<file path="config.mk">
export PLATFORM = ihp-sg13g2
export DESIGN_NAME = alu_issue_stage_flat
export DESIGN_NICKNAME = d
export VERILOG_FILES = /design/src/rtl/alu_pkg.sv /design/src/rtl/alu_issue_stage_if.sv /design/src/rtl/alu_op_decode.sv /design/src/rtl/alu_issue_stage.sv /design/src/flat_wrapper.sv
export SDC_FILE = /design/constraint.sdc
export NUM_CORES = 1
export LEC_CHECK = 0
export ABC_CLOCK_PERIOD_IN_PS = 1860
export BUFFER_PORTS_ARGS = -buffer_cell sg13g2_buf_2
export CELL_PAD_IN_SITES_DETAIL_PLACEMENT = 0
export CELL_PAD_IN_SITES_GLOBAL_PLACEMENT = 1
export CORE_ASPECT_RATIO = 1.1
export CORE_MARGIN = 24
export CORE_UTILIZATION = 38
export DETAILED_ROUTE_END_ITERATION = 10
export MAX_ROUTING_LAYER = Metal4
export PLACE_DENSITY_LB_ADDON = 0.25
export SYNTH_ARGS = -nofsm -noshare
export SYNTH_HDL_FRONTEND = slang
export SYNTH_SLANG_ARGS = --single-unit
</file>
<file path="constraint.sdc">
create_clock -name clk_i -period 1.86 [get_ports clk_i]
set_clock_uncertainty 0.05 [all_clocks]
set_input_delay 0.093 -clock clk_i [delete_from_list [all_inputs] [get_ports clk_i]]
set_output_delay 0.093 -clock clk_i [all_outputs]
set_load 0.02 [all_outputs]
</file>
<file path="src/rtl/alu_pkg.sv">
// Shared ALU definitions: control codes, RV32I opcodes, branch-resolve selects and operand selects.
// Imported by the issue stage, its decoder and the ALU itself.
package alu_pkg;

    localparam int XLEN   = 32;
    localparam int CTRL_W = 4;

    typedef enum logic [3:0] {
        ALU_ADD = 4'd0,
        ALU_SUB = 4'd1,
        ALU_SLL = 4'd2,
        ALU_XOR = 4'd3,
        ALU_SRL = 4'd4,
        ALU_SRA = 4'd5,
        ALU_OR  = 4'd6,
        ALU_AND = 4'd7,
        ALU_BLT = 4'd8,
        ALU_BGE = 4'd9
    } alu_ctrl_e;

    localparam logic [6:0] OPC_OP     = 7'b0110011;
    localparam logic [6:0] OPC_OP_IMM = 7'b0010011;
    localparam logic [6:0] OPC_LOAD   = 7'b0000011;
    localparam logic [6:0] OPC_STORE  = 7'b0100011;
    localparam logic [6:0] OPC_LUI    = 7'b0110111;
    localparam logic [6:0] OPC_AUIPC  = 7'b0010111;
    localparam logic [6:0] OPC_JAL    = 7'b1101111;
    localparam logic [6:0] OPC_JALR   = 7'b1100111;
    localparam logic [6:0] OPC_BRANCH = 7'b1100011;

    localparam logic [1:0] BR_NONE  = 2'd0;
    localparam logic [1:0] BR_ZERO  = 2'd1;
    localparam logic [1:0] BR_NZERO = 2'd2;
    localparam logic [1:0] BR_FLAG  = 2'd3;

    typedef enum logic [1:0] {
        OP1_RS1,
        OP1_PC,
        OP1_ZERO
    } op1_sel_e;

    typedef enum logic [1:0] {
        OP2_RS2,
        OP2_IMM,
        OP2_FOUR,
        OP2_ZERO
    } op2_sel_e;

endpackage

</file>
<file path="src/rtl/alu_issue_stage_if.sv">
// EX-side bus between the issue register and the ALU: control code, operands, branch select.
// The issue stage drives it through the master modport, the ALU consumes it through slave.
interface alu_issue_stage_if #(
    parameter int XLEN   = alu_pkg::XLEN,
    parameter int CTRL_W = alu_pkg::CTRL_W
);
    logic              valid_o;
    logic              ready_i;
    logic [CTRL_W-1:0] alu_ctrl_o;
    logic [XLEN-1:0]   data1_o;
    logic [XLEN-1:0]   data2_o;
    logic [1:0]        br_sel_o;
    logic              illegal_o;

    modport master (
        output valid_o, alu_ctrl_o, data1_o, data2_o, br_sel_o, illegal_o,
        input  ready_i
    );

    modport slave (
        input  valid_o, alu_ctrl_o, data1_o, data2_o, br_sel_o, illegal_o,
        output ready_i
    );
endinterface

</file>
<file path="src/rtl/alu_op_decode.sv">
// Combinational RV32I decoder: opcode/funct fields -> ALU control, operand selects, br_sel, illegal.
import alu_pkg::*;

module alu_op_decode (
    input  logic [6:0] opcode_i,
    input  logic [2:0] funct3_i,
    input  logic       funct7b5_i,
    output alu_ctrl_e  ctrl_o,
    output op1_sel_e   op1_sel_o,
    output op2_sel_e   op2_sel_o,
    output logic       shift_o,
    output logic [1:0] br_sel_o,
    output logic       illegal_o
);

    always_comb begin
        ctrl_o    = ALU_ADD;
        op1_sel_o = OP1_ZERO;
        op2_sel_o = OP2_ZERO;
        shift_o   = 1'b0;
        br_sel_o  = BR_NONE;
        illegal_o = 1'b0;

        case (opcode_i)
            OPC_OP, OPC_OP_IMM: begin
                op1_sel_o = OP1_RS1;
                op2_sel_o = (opcode_i == OPC_OP) ? OP2_RS2 : OP2_IMM;
                // funct7b5 only selects SUB for register adds; ADDI bit 30 is immediate data
                case (funct3_i)
                    3'b000: ctrl_o = (opcode_i == OPC_OP && funct7b5_i) ? ALU_SUB : ALU_ADD;
                    3'b001: begin
                        ctrl_o  = ALU_SLL;
                        shift_o = 1'b1;
                    end
                    3'b100: ctrl_o = ALU_XOR;
                    3'b101: begin
                        ctrl_o  = funct7b5_i ? ALU_SRA : ALU_SRL;
                        shift_o = 1'b1;
                    end
                    3'b110: ctrl_o = ALU_OR;
                    3'b111: ctrl_o = ALU_AND;
                    default: illegal_o = 1'b1;
                endcase
            end
            OPC_LOAD, OPC_STORE: begin
                op1_sel_o = OP1_RS1;
                op2_sel_o = OP2_IMM;
            end
            OPC_LUI: begin
                op1_sel_o = OP1_ZERO;
                op2_sel_o = OP2_IMM;
            end
            OPC_AUIPC: begin
                op1_sel_o = OP1_PC;
                op2_sel_o = OP2_IMM;
            end
            OPC_JAL, OPC_JALR: begin
                op1_sel_o = OP1_PC;
                op2_sel_o = OP2_FOUR;
            end
            OPC_BRANCH: begin
                op1_sel_o = OP1_RS1;
                op2_sel_o = OP2_RS2;
                case (funct3_i)
                    3'b000: begin
                        ctrl_o   = ALU_SUB;
                        br_sel_o = BR_ZERO;
                    end
                    3'b001: begin
                        ctrl_o   = ALU_SUB;
                        br_sel_o = BR_NZERO;
                    end
                    3'b100: begin
                        ctrl_o   = ALU_BLT;
                        br_sel_o = BR_FLAG;
                    end
                    3'b101: begin
                        ctrl_o   = ALU_BGE;
                        br_sel_o = BR_FLAG;
                    end
                    default: illegal_o = 1'b1;
                endcase
            end
            default: illegal_o = 1'b1;
        endcase

        // Unsupported encodings issue as a harmless ADD of zeros
        if (illegal_o) begin
            ctrl_o    = ALU_ADD;
            op1_sel_o = OP1_ZERO;
            op2_sel_o = OP2_ZERO;
            shift_o   = 1'b0;
            br_sel_o  = BR_NONE;
        end
    end

endmodule

</file>
<file path="src/rtl/alu_issue_stage.sv">
// ID->EX issue register: decodes, selects ALU operands and holds them behind a valid/ready handshake.
// Optional ALU_ISSUE_PERF_CNT_EN adds issued/stall performance counters.
import alu_pkg::*;

module alu_issue_stage #(
    parameter int XLEN   = alu_pkg::XLEN,
    parameter int CTRL_W = alu_pkg::CTRL_W
) (
    input  logic             clk_i,
    input  logic             rst_n_i,
    input  logic             flush_i,
    input  logic             valid_i,
    output logic             ready_o,
    input  logic [6:0]       opcode_i,
    input  logic [2:0]       funct3_i,
    input  logic             funct7b5_i,
    input  logic [XLEN-1:0]  pc_i,
    input  logic [XLEN-1:0]  rs1_data_i,
    input  logic [XLEN-1:0]  rs2_data_i,
    input  logic [XLEN-1:0]  imm_i,
`ifdef ALU_ISSUE_PERF_CNT_EN
    output logic [31:0]      issued_cnt_o,
    output logic [31:0]      stall_cnt_o,
`endif
    alu_issue_stage_if.master ex_bus
);

    alu_ctrl_e        dec_ctrl;
    op1_sel_e         dec_op1_sel;
    op2_sel_e         dec_op2_sel;
    logic             dec_shift;
    logic [1:0]       dec_br_sel;
    logic             dec_illegal;

    logic [XLEN-1:0]  op1_val;
    logic [XLEN-1:0]  op2_raw;
    logic [XLEN-1:0]  op2_val;

    logic             valid_q, valid_d;
    logic [CTRL_W-1:0] ctrl_q, ctrl_d;
    logic [XLEN-1:0]  data1_q, data1_d;
    logic [XLEN-1:0]  data2_q, data2_d;
    logic [1:0]       br_sel_q, br_sel_d;
    logic             illegal_q, illegal_d;

    logic             load;
    logic             transfer;

    alu_op_decode u_decode (
        .opcode_i   (opcode_i),
        .funct3_i   (funct3_i),
        .funct7b5_i (funct7b5_i),
        .ctrl_o     (dec_ctrl),
        .op1_sel_o  (dec_op1_sel),
        .op2_sel_o  (dec_op2_sel),
        .shift_o    (dec_shift),
        .br_sel_o   (dec_br_sel),
        .illegal_o  (dec_illegal)
    );

    always_comb begin
        op1_val = '0;
        op2_raw = '0;
        case (dec_op1_sel)
            OP1_RS1: op1_val = rs1_data_i;
            OP1_PC:  op1_val = pc_i;
            default: op1_val = '0;
        endcase
        case (dec_op2_sel)
            OP2_RS2:  op2_raw = rs2_data_i;
            OP2_IMM:  op2_raw = imm_i;
            OP2_FOUR: op2_raw = XLEN'(4);
            default:  op2_raw = '0;
        endcase
        // The ALU shifts by all of data2, so only the 5-bit shift amount may reach it
        op2_val = dec_shift ? {{(XLEN-5){1'b0}}, op2_raw[4:0]} : op2_raw;
    end

    assign ready_o  = !valid_q || ex_bus.ready_i;
    assign load     = valid_i && ready_o && !flush_i;
    assign transfer = valid_q && ex_bus.ready_i;

    always_comb begin
        valid_d   = valid_q;
        ctrl_d    = ctrl_q;
        data1_d   = data1_q;
        data2_d   = data2_q;
        br_sel_d  = br_sel_q;
        illegal_d = illegal_q;
        if (flush_i) begin
            valid_d = 1'b0;
        end else if (load) begin
            valid_d   = 1'b1;
            ctrl_d    = CTRL_W'(dec_ctrl);
            data1_d   = op1_val;
            data2_d   = op2_val;
            br_sel_d  = dec_br_sel;
            illegal_d = dec_illegal;
        end else if (transfer) begin
            valid_d = 1'b0;
        end
    end

    always_ff @(posedge clk_i or negedge rst_n_i) begin
        if (!rst_n_i) begin
            valid_q   <= 1'b0;
            ctrl_q    <= '0;
            data1_q   <= '0;
            data2_q   <= '0;
            br_sel_q  <= BR_NONE;
            illegal_q <= 1'b0;
        end else begin
            valid_q   <= valid_d;
            ctrl_q    <= ctrl_d;
            data1_q   <= data1_d;
            data2_q   <= data2_d;
            br_sel_q  <= br_sel_d;
            illegal_q <= illegal_d;
        end
    end

    assign ex_bus.valid_o    = valid_q;
    assign ex_bus.alu_ctrl_o = ctrl_q;
    assign ex_bus.data1_o    = data1_q;
    assign ex_bus.data2_o    = data2_q;
    assign ex_bus.br_sel_o   = br_sel_q;
    assign ex_bus.illegal_o  = illegal_q;

`ifdef ALU_ISSUE_PERF_CNT_EN
    logic [31:0] issued_cnt_q, issued_cnt_d;
    logic [31:0] stall_cnt_q, stall_cnt_d;

    // Flush cycles are excluded from both counts
    always_comb begin
        issued_cnt_d = issued_cnt_q;
        stall_cnt_d  = stall_cnt_q;
        if (!flush_i) begin
            if (transfer)
                issued_cnt_d = issued_cnt_q + 32'd1;
            if (valid_q && !ex_bus.ready_i)
                stall_cnt_d = stall_cnt_q + 32'd1;
        end
    end

    always_ff @(posedge clk_i or negedge rst_n_i) begin
        if (!rst_n_i) begin
            issued_cnt_q <= '0;
            stall_cnt_q  <= '0;
        end else begin
            issued_cnt_q <= issued_cnt_d;
            stall_cnt_q  <= stall_cnt_d;
        end
    end

    assign issued_cnt_o = issued_cnt_q;
    assign stall_cnt_o  = stall_cnt_q;
`endif

endmodule
</file>
<file path="src/flat_wrapper.sv">
// flat-port wrapper written by rule: the top's interface ports become plain ports
module alu_issue_stage_flat 
#(
    parameter int XLEN   = alu_pkg::XLEN,
    parameter int CTRL_W = alu_pkg::CTRL_W
)
  (clk_i, rst_n_i, flush_i, valid_i, ready_o, opcode_i, funct3_i, funct7b5_i, pc_i, rs1_data_i, rs2_data_i, imm_i, ex_bus_valid_o, ex_bus_alu_ctrl_o, ex_bus_data1_o, ex_bus_data2_o, ex_bus_br_sel_o, ex_bus_illegal_o, ex_bus_ready_i);
  alu_issue_stage_if #(.XLEN(XLEN), .CTRL_W(CTRL_W)) ex_bus_i ();
  input  logic clk_i;
  input  logic rst_n_i;
  input  logic flush_i;
  input  logic valid_i;
  output logic ready_o;
  input  logic [6:0] opcode_i;
  input  logic [2:0] funct3_i;
  input  logic funct7b5_i;
  input  logic [XLEN-1:0] pc_i;
  input  logic [XLEN-1:0] rs1_data_i;
  input  logic [XLEN-1:0] rs2_data_i;
  input  logic [XLEN-1:0] imm_i;
  output wire logic [$bits(ex_bus_i.valid_o)-1:0] ex_bus_valid_o;
  output wire logic [$bits(ex_bus_i.alu_ctrl_o)-1:0] ex_bus_alu_ctrl_o;
  output wire logic [$bits(ex_bus_i.data1_o)-1:0] ex_bus_data1_o;
  output wire logic [$bits(ex_bus_i.data2_o)-1:0] ex_bus_data2_o;
  output wire logic [$bits(ex_bus_i.br_sel_o)-1:0] ex_bus_br_sel_o;
  output wire logic [$bits(ex_bus_i.illegal_o)-1:0] ex_bus_illegal_o;
  input wire logic [$bits(ex_bus_i.ready_i)-1:0] ex_bus_ready_i;
  assign ex_bus_valid_o = ex_bus_i.valid_o;
  assign ex_bus_alu_ctrl_o = ex_bus_i.alu_ctrl_o;
  assign ex_bus_data1_o = ex_bus_i.data1_o;
  assign ex_bus_data2_o = ex_bus_i.data2_o;
  assign ex_bus_br_sel_o = ex_bus_i.br_sel_o;
  assign ex_bus_illegal_o = ex_bus_i.illegal_o;
  assign ex_bus_i.ready_i = ex_bus_ready_i;
  alu_issue_stage #(.XLEN(XLEN), .CTRL_W(CTRL_W)) u_core (.clk_i(clk_i), .rst_n_i(rst_n_i), .flush_i(flush_i), .valid_i(valid_i), .ready_o(ready_o), .opcode_i(opcode_i), .funct3_i(funct3_i), .funct7b5_i(funct7b5_i), .pc_i(pc_i), .rs1_data_i(rs1_data_i), .rs2_data_i(rs2_data_i), .imm_i(imm_i), .ex_bus(ex_bus_i));
endmodule
</file>
# [After elaboration in Yosys (flattened, before gate mapping)]
# Index checks and enable logic that the tools add are counted.
[word_totals] reg_bits=72 latch_bits=0 ramBits=0 romBits=0 in_bits=144 out_inout_bits=73 wordCells=73 mem_count=0
[classes] addsub=0 n_mul=0 div=0 order_cmp=0 eq_ne=17 n_shift=0 mux=26 bitwise=1 n_reduce_logical=23
[ops] op="case mux 32 bit (3 select lines)" count=1
[ops] op="case mux 32 bit (2 select lines)" count=1
[ops] op="2-to-1 mux 32 bit" count=1
[ops] op="== test 7 x 6 -> 1 bit (second input constant)" count=3
[ops] op="== test 7 bit (second input constant)" count=3
[ops] op="case mux 3 bit (6 select lines)" count=1
[ops] op="== test 7 x 5 -> 1 bit (second input constant)" count=2
[ops] op="== test 3 bit (second input constant)" count=4
[ops] op="case mux 4 bit (3 select lines)" count=1
[ops] op="OR reduction 6 bit" count=2
[ops] op="2-to-1 mux 1 bit" count=11
[ops] op="OR reduction 2 bit" count=5
[ops] op="2-to-1 mux 2 bit" count=4
[ops] op="case mux 2 bit (4 select lines)" count=1
[ops] op="case mux 4 bit (2 select lines)" count=1
[ops] op="OR reduction 4 bit" count=2
[ops] op="== test 7 x 2 -> 1 bit (second input constant)" count=1
[ops] op="case mux 2 bit (3 select lines)" count=1
[ops] op="OR reduction 5 bit" count=1
[ops] op="== test 2 x 1 -> 1 bit (second input constant)" count=2
[ops] op="logical AND 1 bit" count=4
[ops] op="zero test 2 bit" count=2
[ops] op="2-to-1 mux 4 bit" count=1
[ops] op="case mux 2 bit (2 select lines)" count=1
[ops] op="other kinds (10)" count=11

# [Logic depth before layout (Yosys ltp)]
[logic_depth] ltp_word=8 ltp_mapped=9 depth_no_buf=5

# [By module]
# From an unflattened synthesis, not the netlist that was laid out.
[unflattened] hier_cells=419 area_unflattened_um2=7413.6
[modules_own_cells] mod="alu_issue_stage" n_inst=1 cells_per_inst=371 area_per_inst_um2=6981.8 seq_area_each_um2=3527.2
[modules_own_cells] mod="alu_op_decode" n_inst=1 cells_per_inst=48 area_per_inst_um2=431.8 seq_area_each_um2=0.0

# [Worst setup path after synthesis]
# No wires, ideal clock.
[synth_path] path_kind="register -> register" start="register u_core.valid_q (netlist: u_core.ex_bus.valid_o)" end="register u_core.data2_q[12] (netlist: u_core.ex_bus.data2_o[12])" setup_time_ps=127 arrival_ps=1009 t_required_ps=1683 setup_slack_ps=674 path_stages_with_launch=10 n_path_buf=4 period_less_slack_ps=1186 path_cell_list="dfrbpq_1 > nand2b_1 > and2_1 > buf_2 > and2_1 > buf_2 > nand3_1 > buf_4 > buf_4 > o21ai_1"
[synth_between] elab_chain_cells=5
[synth_rtl] element="start: declaration" line="alu_issue_stage.sv:39" source="logic valid_q, valid_d;"
[synth_rtl] element="start signal: assignment" line="alu_issue_stage.sv:113" source="valid_q <= valid_d;"
[synth_rtl] element="zero test 1 bit" line="alu_issue_stage.sv:79" source="assign ready_o = !valid_q || ex_bus.ready_i;"
[synth_rtl] element="logical OR 1 bit" line="alu_issue_stage.sv:79"
[synth_rtl] element="logical AND 1 bit (2 in series)" line="alu_issue_stage.sv:80" source="assign load = valid_i && ready_o && !flush_i;"
[synth_rtl] element="AND reduction 2 bit (no source line)"
[synth_rtl] element="end signal: assignment" line="alu_issue_stage.sv:116" source="data2_q <= data2_d;"
[synth_rtl] element="end: declaration" line="alu_issue_stage.sv:42" source="logic [XLEN-1:0] data2_q, data2_d;"
# Every way passes these cells.
# A chain may end at the register's enable or synchronous reset.

# [Final worst setup path]
[layout_path] start="input flush_i" end="register u_core.data1_q[19] (netlist: u_core.ex_bus.data1_o[19])"
[layout_between] elab_chain_cells=3 word_cells_on_any_way=4 classes_between="bitwise: 1; reduce/logical: 3"
[layout_rtl] element="start: declaration" line="flat_wrapper.sv:11" source="input logic flush_i;"
[layout_rtl] element="zero test 1 bit" line="alu_issue_stage.sv:80"
[layout_rtl] element="logical AND 1 bit" line="alu_issue_stage.sv:80"
[layout_rtl] element="AND reduction 2 bit (no source line) (*)"
[layout_rtl] element="end signal: assignment" line="alu_issue_stage.sv:115" source="data1_q <= data1_d;"
[layout_rtl] element="end: declaration" line="alu_issue_stage.sv:41" source="logic [XLEN-1:0] data1_q, data1_d;"
# Every way passes the cells marked *; elsewhere a longest branch is shown, timed or not.

==> metrics.txt <==
violated checks fanout limit; maximum level of the CTS H-tree 4; sequential group share of total power a little under three fifths; antenna violations before repair 0; CP endpoint kind flip-flop; Req. time, crit path roughly 2.0 ns; pins over their fanout limit 1; sequential cell area 3530 µm²; sequential share of the synthesized area 50.7%; Wirelength per Cell 30.7 µm; Switching Fraction 18.6%; worst path cell trace dlygate4sd3_1 -> buf_2 -> nor2b_1 -> buf_2 -> nand2_2 -> buf_2 -> buf_1 -> buf_1 -> a22oi_1 -> o21ai_1 -> dlygate4sd3_1; FILL cells 877; clock root buffer buf_4; number of top-level pins 217; post-synthesis net count 578; final HPWL from detailed placement 18.8 mm; Tapcells 0; clock-pin transition on the worst setup and hold timing paths 0.03 ns; buffer levels on the longest clock path 2; routed length on Metal3 about 11 mm; share of power burned in the clock network 29.0%; cell area after technology mapping 6960 µm²; power per standard cell area 330 nW/µm²; post-route Metal2 wirelength 13.8 mm; RSZ-0062 raised after global routing no; length of the first detailed-routing pass in iterations 4; power share of the combinational group 13.9%; internal portion of total power 3.14 mW; Worst Max-Slew Pin Slew 0.415 ns; aggregate negative setup slack 0 ns; pin count of the biggest net entering global routing 17; commonest non-fill, non-tap cell in the layout buf_2; initial core utilization between 30% and 40%; number of cells in the finished layout apart from fillers 841; main flop type after synthesis dfrbpq_1; area enclosed by the die boundary ~34,000 µm²; total global routing overflow 0; area delta synth->final 67.9%; longest individual stage delay on the worst path 0.38 ns; detailed-routed wire length on Metal4 1.17 mm; LEAKAGE 463 nW; Design Area, Final 11,700 µm²; post-synthesis register bit count 72; classification of the worst-slack hold path input port to flip-flop; final number of setup-violating endpoints 0; clk sink count 72; fraction of layout cells with a size suffix above 1 30.0%; per-instance average area after synthesis approximately 16 µm²; footprint of the multi-input gates ~2800 µm²; routed vias/inst 5.86; GRT Resource Usage Total 14.1%; Crit Path Max Fanout 8; first-pass GRT wire length 38.2 mm; number of I/O port buffers 216; number of max-capacitance violations reported 0; run status finished with violations; net switching power of the design ~0.7 mW; Die Width 177 µm; Crit-path slowest cell dlygate4sd3_1; vias in the first global route around 5,200; final period utilization 94.4%; distinct cell type count after synthesis 26; Rows 36; Area after DPL 9060 µm²; yosys warns 1; later-pin clock latency in the skew report 0.33 ns; arrival time of data at the critical path endpoint about 1.9 ns; Max VDD drop 5.32 mV; overall via count from detail_route 4,927; CTS tree built; element type at the critical path start input port; DR iter-0 viols 381; cell count after placement between 600 and 700; number of remaining DRC errors 0; commonest cells after routing, fill and taps aside 229 x buf_2, 129 x dlygate4sd3_1, 72 x dfrbpq_1; Detailed Route WL around 26 mm; final net count around 980; remaining antenna violation count after routing 0; upper clock frequency limit 569 MHz; Diodes inserted 0; Slew HR 83.5%; CTS Buf Count 17; CP Class input port to flip-flop; time the final worst path needs with I/O delays and setup around 1.8 ns; Final Power 3.86 mW; Final GP Congestion roughly 0.75; Chip Height roughly 190 µm; max-slew violation total from the final report 0; fraction of the core area covered by cells at the end of the flow between 60% and 70%; Hold Fails Final Rpt 0; count of mapped cells out of synthesis 434; area of the core between 15,000 and 20,000 µm²; most common cell type on the critical path buf_2
-- final cells by class --
cell class                      instances  area share (%)
Clock buffer                           17            3.36
Inverter                               39            1.82
Multi-Input combinational cell        277            23.8
Timing Repair Buffer                  428            40.4
Clock inverter                          8           0.373
Sequential cell                        72            30.2
-- path summary, 6_finish.rpt --
check	startpoint	end	slack [ns]	cells after the start
setup / recovery	flush_i	u_core.ex_bus.data1_o[19]	0.10	11
hold / removal	imm_i[8]	u_core.ex_bus.data2_o[8]	0.02	5
setup reg to reg	u_core.ex_bus.valid_o	u_core.ex_bus.data2_o[23]	0.19	9
hold reg to reg	u_core.ex_bus.br_sel_o[1]	u_core.ex_bus.br_sel_o[1]	0.23	2
max in group asynchronous	rst_n_i	u_core.ex_bus.data2_o[30]	0.85	4
min in group asynchronous	rst_n_i	u_core.ex_bus.data1_o[18]	0.33	2
-- registers in the layout, summed over array words and instances (netlist names) --
name and flops:
u_core.ex_bus.data2_o 32, u_core.ex_bus.illegal_o 1, u_core.ex_bus.br_sel_o 2, u_core.ex_bus.valid_o 1, u_core.ex_bus.alu_ctrl_o 4, u_core.ex_bus.data1_o 32
-- power groups by stage --
stage / Combinational (mW) / Sequential [mW] / Clock [mW]
finish: 0.538 / 2.20 / 1.12
global route: 0.579 / 2.20 / 1.20
CTS: 0.522 / 2.20 / 1.13
detailed placement: 0.373 / 2.22 / 0
global placement: 0.366 / 2.22 / 0
floorplan: 0.116 / 2.26 / 0
-- logic make-up (layout without fill, tap and decap cells) --
logic type	Yosys count	count (layout)	synth area share, %
muxes	1	1	0.261
DFF	72	72	50.7
buffers and inverters	85	492	9.39
AOI/OAI and AO/OA	160	160	24.8
and+or+nand+nor	114	114	14.5
xor gates and xnor gates	2	2	0.417
-- routing by layer --
layer,global-route usage (%),vias to the layer above,part of all wire (%)
Metal5,-,-,0
Metal4,0.705,0,4.5
Metal1,-,2461,-
Metal2,26.1,2268,53
Metal3,15.3,198,42
-- timing repair --
| action | CTS | global route |
|---|---|---|
| gates resized for setup | 0 | 9 |
| endpoints found under the hold margin | 68 | 0 |
| hold buffers | 129 | 0 |
| endpoints found under the setup margin | 0 | 52 |
| setup buffers | 0 | 6 |
-- worst max-delay path, delay by kind of cell --
kind	cells	cell delay, ns
buf+inv	7	1.42
simple gates	2	0.18
compound gates	2	0.22
-- cell usage after synthesis (4+ instances only) --
| cell | n | area [µm²] |
|---|---|---|
| nand2b_1 | 6 | 54.4 |
| o21ai_1 | 66 | 599 |
| nor2_1 | 4 | 29.0 |
| nor2b_1 | 5 | 45.4 |
| inv_1 | 39 | 212 |
| nand2_1 | 36 | 261 |
| buf_2 | 7 | 63.5 |
| and2_1 | 4 | 36.3 |
| a22oi_1 | 62 | 673 |
| buf_1 | 31 | 225 |
| buf_8 | 4 | 94.3 |
| buf_4 | 4 | 58.1 |
| nand4_1 | 12 | 131 |
| dfrbpq_1 | 72 | 3530 |
| nand3_1 | 38 | 345 |
| a221oi_1 | 28 | 406 |
-- per-stage QoR --
step	hold WS, ns	setup slack (ns)
floorplan	0.0957	0.674
global placement	0.164	0.289
CTS	0.000871	0.0201
global route	0.00156	0.00799
detailed placement	0.168	0.164
finish	0.0180	0.104
No activity file was read; power rests on OpenSTA's default activity.
